===== src/rtl/multicycle_alu_if.sv =====
`default_nettype none
// +----------------------------------------------------------------------+
// | multicycle_alu_if: request/result bundle for the multi-cycle ALU      |
// | Revision: 1.0                                                         |
// +----------------------------------------------------------------------+
interface multicycle_alu_if #(
  parameter int DATA_WIDTH = 32
);
  logic                  start;
  logic [3:0]            ALUOperation;
  logic [DATA_WIDTH-1:0] A;
  logic [DATA_WIDTH-1:0] B;
  logic [4:0]            shamt;
  logic                  busy;
  logic                  done;
  logic [DATA_WIDTH-1:0] ALUResult;
  logic                  Zero;
  logic                  Invalid;

  modport master (
    output start, ALUOperation, A, B, shamt,
    input  busy, done, ALUResult, Zero, Invalid
  );

  modport slave (
    input  start, ALUOperation, A, B, shamt,
    output busy, done, ALUResult, Zero, Invalid
  );
endinterface
`default_nettype wire


===== src/rtl/multicycle_alu.sv =====
`default_nettype none
// +----------------------------------------------------------------------+
// | multicycle_alu: one-cycle logic/arith ops, bit-serial SLL/SRL         |
// | Revision: 1.0                                                         |
// +----------------------------------------------------------------------+
module multicycle_alu #(
  parameter int DATA_WIDTH = 32
) (
  input  wire logic        clk,
  input  wire logic        reset,
  multicycle_alu_if.slave  bus
);
  localparam logic [0:0] IDLE  = 1'b0;
  localparam logic [0:0] SHIFT = 1'b1;
  localparam int         HALF  = DATA_WIDTH / 2;

  localparam logic [3:0] OP_AND = 4'b0000;
  localparam logic [3:0] OP_OR  = 4'b0001;
  localparam logic [3:0] OP_NOR = 4'b0010;
  localparam logic [3:0] OP_ADD = 4'b0011;
  localparam logic [3:0] OP_SUB = 4'b0100;
  localparam logic [3:0] OP_LUI = 4'b0101;
  localparam logic [3:0] OP_SLL = 4'b0110;
  localparam logic [3:0] OP_SRL = 4'b0111;

  logic [0:0]            state;
  logic [DATA_WIDTH-1:0] shift_reg;
  logic [4:0]            count;
  logic                  shift_left;
  logic [DATA_WIDTH-1:0] result;
  logic                  zero;
  logic                  invalid;
  logic                  done;

  logic [DATA_WIDTH-1:0] comb_result;
  logic                  comb_invalid;
  logic [DATA_WIDTH-1:0] shift_next;
  logic                  is_shift;
  logic                  go_serial;

  assign is_shift  = (bus.ALUOperation == OP_SLL) || (bus.ALUOperation == OP_SRL);
  assign go_serial = is_shift && (bus.shamt != 5'd0);

  // Shift codes only reach this path with shamt == 0, where the result is B.
  always_comb begin
    comb_result  = '0;
    comb_invalid = 1'b0;
    case (bus.ALUOperation)
      OP_AND:  comb_result = bus.A & bus.B;
      OP_OR:   comb_result = bus.A | bus.B;
      OP_NOR:  comb_result = ~(bus.A | bus.B);
      OP_ADD:  comb_result = bus.A + bus.B;
      OP_SUB:  comb_result = bus.A - bus.B;
      OP_LUI:  comb_result = {bus.B[HALF-1:0], {HALF{1'b0}}};
      OP_SLL:  comb_result = bus.B << bus.shamt;
      OP_SRL:  comb_result = bus.B >> bus.shamt;
      default: comb_invalid = 1'b1;
    endcase
  end

  assign shift_next = shift_left ? {shift_reg[DATA_WIDTH-2:0], 1'b0}
                                 : {1'b0, shift_reg[DATA_WIDTH-1:1]};

  always_ff @(posedge clk) begin
    if (reset) begin
      state      <= IDLE;
      shift_reg  <= '0;
      count      <= 5'd0;
      shift_left <= 1'b0;
      result     <= '0;
      zero       <= 1'b1;
      invalid    <= 1'b0;
      done       <= 1'b0;
    end else begin
      done <= 1'b0;
      case (state)
        IDLE: begin
          if (bus.start) begin
            if (go_serial) begin
              shift_reg  <= bus.B;
              count      <= bus.shamt;
              shift_left <= (bus.ALUOperation == OP_SLL);
              state      <= SHIFT;
            end else begin
              result  <= comb_result;
              zero    <= (comb_result == '0);
              invalid <= comb_invalid;
              done    <= 1'b1;
            end
          end
        end
        SHIFT: begin
          shift_reg <= shift_next;
          count     <= count - 5'd1;
          // The edge that takes the counter from 1 to 0 retires the shift.
          if (count == 5'd1) begin
            result  <= shift_next;
            zero    <= (shift_next == '0);
            invalid <= 1'b0;
            done    <= 1'b1;
            state   <= IDLE;
          end
        end
        default: state <= IDLE;
      endcase
    end
  end

  assign bus.busy      = (state == SHIFT);
  assign bus.done      = done;
  assign bus.ALUResult = result;
  assign bus.Zero      = zero;
  assign bus.Invalid   = invalid;
endmodule
`default_nettype wire


===== src/flat_wrapper.sv =====
// flat-port wrapper written by rule: the top's interface ports become plain ports
module multicycle_alu_flat 
#(
  parameter int DATA_WIDTH = 32
)
  (clk, reset, bus_start, bus_ALUOperation, bus_A, bus_B, bus_shamt, bus_busy, bus_done, bus_ALUResult, bus_Zero, bus_Invalid);
  multicycle_alu_if #(.DATA_WIDTH(DATA_WIDTH)) bus_i ();
  input  wire logic clk;
  input  wire logic reset;
  input wire logic [$bits(bus_i.start)-1:0] bus_start;
  input wire logic [$bits(bus_i.ALUOperation)-1:0] bus_ALUOperation;
  input wire logic [$bits(bus_i.A)-1:0] bus_A;
  input wire logic [$bits(bus_i.B)-1:0] bus_B;
  input wire logic [$bits(bus_i.shamt)-1:0] bus_shamt;
  output wire logic [$bits(bus_i.busy)-1:0] bus_busy;
  output wire logic [$bits(bus_i.done)-1:0] bus_done;
  output wire logic [$bits(bus_i.ALUResult)-1:0] bus_ALUResult;
  output wire logic [$bits(bus_i.Zero)-1:0] bus_Zero;
  output wire logic [$bits(bus_i.Invalid)-1:0] bus_Invalid;
  assign bus_i.start = bus_start;
  assign bus_i.ALUOperation = bus_ALUOperation;
  assign bus_i.A = bus_A;
  assign bus_i.B = bus_B;
  assign bus_i.shamt = bus_shamt;
  assign bus_busy = bus_i.busy;
  assign bus_done = bus_i.done;
  assign bus_ALUResult = bus_i.ALUResult;
  assign bus_Zero = bus_i.Zero;
  assign bus_Invalid = bus_i.Invalid;
  multicycle_alu #(.DATA_WIDTH(DATA_WIDTH)) u_core (.clk(clk), .reset(reset), .bus(bus_i));
endmodule

===== config.mk =====
export PLATFORM = asap7
export DESIGN_NAME = multicycle_alu_flat
export DESIGN_NICKNAME = d
export VERILOG_FILES = /design/src/rtl/multicycle_alu_if.sv /design/src/rtl/multicycle_alu.sv /design/src/flat_wrapper.sv
export SDC_FILE = /design/constraint.sdc
export NUM_CORES = 1
export LEC_CHECK = 0
export ABC_AREA = 1
export BUFFER_PORTS_ARGS = -buffer_cell BUFx2_ASAP7_75t_R
export CORE_ASPECT_RATIO = 0.75
export CORE_UTILIZATION = 40
export CORNER = WC
export DETAILED_ROUTE_END_ITERATION = 8
export SETUP_SLACK_MARGIN = 2.0
export SKIP_LAST_GASP = 1
export SLEW_MARGIN = 20
export SYNTH_ARGS = -nofsm -noshare
export SYNTH_HDL_FRONTEND = slang
export SYNTH_SLANG_ARGS = --single-unit

===== constraint.sdc =====
# times in ps, capacitances in fF
create_clock -name clk -period 1880 [get_ports clk]
set_clock_uncertainty 10 [all_clocks]
set_input_delay 188 -clock clk [delete_from_list [all_inputs] [get_ports clk]]
set_output_delay 188 -clock clk [all_outputs]
set_load 0.5 [all_outputs]

==> impl_metrics.ini <==
[outcome]
status = complete, no violations

[layout]
multi_input_area_sq_um = 173.8
antenna_cells = 0
drive_above_1_share_pct = 22.37
area_growth_pct = 3.283
regArea_sq_um = 21.61
fin_nets = 2258
final_core_util_pct = 41.99
final.fill_count = 2963
postLayoutCellArea_sq_um = 226.5

[cts]
cts_setup_buffers = 0
h-tree-depth = 3
cts_tree = done
numCtsBuffers = 9
cts.clk_slew.worst_paths_ps = 25
clockBufferDepth = 2
clockRootBuffer = BUFx8
clock_sinks = 74
worstSkewPairLatency_ps = 79
postCtsHoldBufs = 0
post_cts_resize_count = 0

[drt]
dr.pass1.iters = 5
viasPerCell = 8.210
wl_m4_um = 1077
routedWlPerCell_um = 2.900
m3WireLength_um = 3027
drc = 0
via_count = 19470
wl_m2_um = 2645
drt_iter0_drc = 429
wirelength_um = 6879
postRouteAntennaNets = 0

[synth]
synth_area_leaders = OAI21x1, AOI21x1, NAND2x1, NOR2x1, DFFHQNx1
ys_seq_area_share_pct = 9.838
synthTopCellsByCount = INVx1, NAND2x1, NOR2x1
syn_inst = 2182
synth_top_area_share_pct = 11.11
synth_area_sq_um = 219.3
syn_area_per_cell_sq_um = 0.1005
synth_nets = 2259
synth_seq_cells = 74
asyncSetResetFlopFracSynth_pct = 0
ys.flop_type = DFFHQNx1
ys_warn_count = 1
yosysUniqueCellTypes = 47
synth_most_common_cell = INVx1
synth_top_cell_by_area = OAI21x1

[die]
initial_core_util_pct = 40.66
pin_count = 112
fp.dieH_um = 22.28
die_area_sq_um = 647.0
core_area_sq_um = 539.5
die_w_um = 29.04
core.rowCount = 74

[critical_path]
cp-end-kind = register
crit_family = simple AND/OR/NAND/NOR gates
arrival_ps = 1105
cp.required_ps = 1921
crit_buf_inv = 5
cp_common_cell = AOI21x1
cp_cell_sequence = BUFx2 > NOR2x2 > INVx1 > NOR2x1 > BUFx2 > AOI21x1 > INVx3 > NAND2x2 > AND3x4 > NOR2x2 > NAND2x2 > NOR2x1 > AND2x2 > INVx1 > OAI21x1 > AOI21x1 > AOI21x1 > NAND2x1 > NOR2x1 > NAND2x1 > NOR3x1 > AOI21x1 > OAI21x1
worstSetupPathType = in -> reg
cp_slowest_stage_delay_ps = 137
reg2reg_slack_ps = 1199
startpoint_type = input port
crit_fanout = 21
cpMaxStageDelayCell = BUFx2

[timing]
fmax_ghz = 0.9398
hold_viol = 0
finalMaxSlewViolations = 0
relSlewSlack_pct = 25.09
finalSetupViolations = 0
finalWorstPathRequiredPeriod_ps = 1064
setup-tns-final_ps = 0
rsz0062_at_grt = no
tightest_slew_ps = 239.7
fin_crit_sh_pct = 56.60

[placement]
io_buffers = 111
place.gp.congestion = 0.6555
placed_cell_area_sq_um = 223.0
post-dp-hpwl_um = 5788

[global_route]
grt-ovfl-total = 0
grt_max_degree = 46
grt_pass1_wl_um = 9881
first_global_vias = 16550
track_usage_pct = 12.38

[pwr]
pwr_density_cell_nw_per_um2 = 754.3
p_leak_uw = 2.580
ir_worst_vdd_uv = 368.5

[job]
cap_viol_max_count = 0

[hold_path]
hp-class = reg -> reg
power breakdown:
part | switching [uW] | internal, uW | total [uW]
clock | 13.8 | 21.8 | 35.7
sequential | 1.02 | 39.6 | 40.8
combinational | 57.4 | 34.6 | 94.4
total | 72.3 | 96.0 | 171
kinds of logic (layout without fill, tap and decap cells):
kind of cell	Yosys count	in the layout	synth area share [%]
simple gates	890	890	38.14
buf+inv	423	427	10.91
compound gates	769	769	39.24
flops	74	74	9.838
xor+xnor	20	20	1.476
fa+ha+maj	6	6	0.3922
cell usage in the layout, fill, tap and decap left out, types with 4 or more instances in the layout:
master,count
NAND2x1,257
NOR2x1,256
INVx1,255
OAI21x1,209
AOI21x1,199
AO21x1,177
AND2x2,146
BUFx2,132
DFFHQNx1,72
OR3x1,68
AND3x1,66
OA21x2,66
OA211x2,45
NAND3x1,29
AO221x1,28
NOR3x1,18
AOI211x1,18
NAND2x2,16
XOR2x2,14
INVx2,11
NOR2x2,10
AO22x1,10
BUFx8,9
AND5x1,8
AO32x1,6
MAJx2,5
BUFx4f,5
INVx3,4
AND4x1,4
OAI22x1,4
XNOR2x2,4
BUFx3,4
routing by layer:
metal / global-route usage [%] / vias to the layer above / part of all wire, %
M1: - / 7271 / -
M2: 31.21 / 10540 / 38
M3: 22.33 / 1508 / 44
M4: 5.518 / 150 / 16
M5: 1.483 / 8 / 1.7
M6: 0 / 0 / 0.13
M7: 0 / - / 0
layout make-up:
type                       count  area share [%]
clock buffer                  14           1.152
clock inverter                 2         0.06436
inverter                     268           5.271
multi-input combinational   1685           76.73
sequential                    74           9.538
tap                          186           2.394
timing repair buffer         143           4.846
metrics by stage:
| step | instances | hold slack [ps] | total power [uW] | setup WS [ps] |
|---|---|---|---|---|
| after detailed placement | 2350 | 76.12 | 135.1 | 666.7 |
| final | 2372 | 76.02 | 170.9 | 815.9 |
| after CTS | 2366 | 77.58 | 169.8 | 746.2 |
| after floorplan | 2182 | 72.78 | 120.8 | 973.6 |
| after global placement | 2348 | 77.55 | 134.4 | 685.9 |
| after global routing | 2372 | 78.44 | 176.0 | 788.6 |
final timing paths:
| check | from | endpoint | cells after the start |
|---|---|---|---|
| hold reg to reg | u_core.bus.ALUResult[26] | u_core.bus.ALUResult[26] | 1 |
| setup reg to reg | u_core.bus.busy | u_core.bus.Zero | 19 |
| hold / removal | u_core.bus.ALUResult[26] | u_core.bus.ALUResult[26] | 1 |
| setup / recovery | bus_ALUOperation[1] | u_core.bus.Zero | 23 |
No activity file was read; power rests on OpenSTA's default activity.
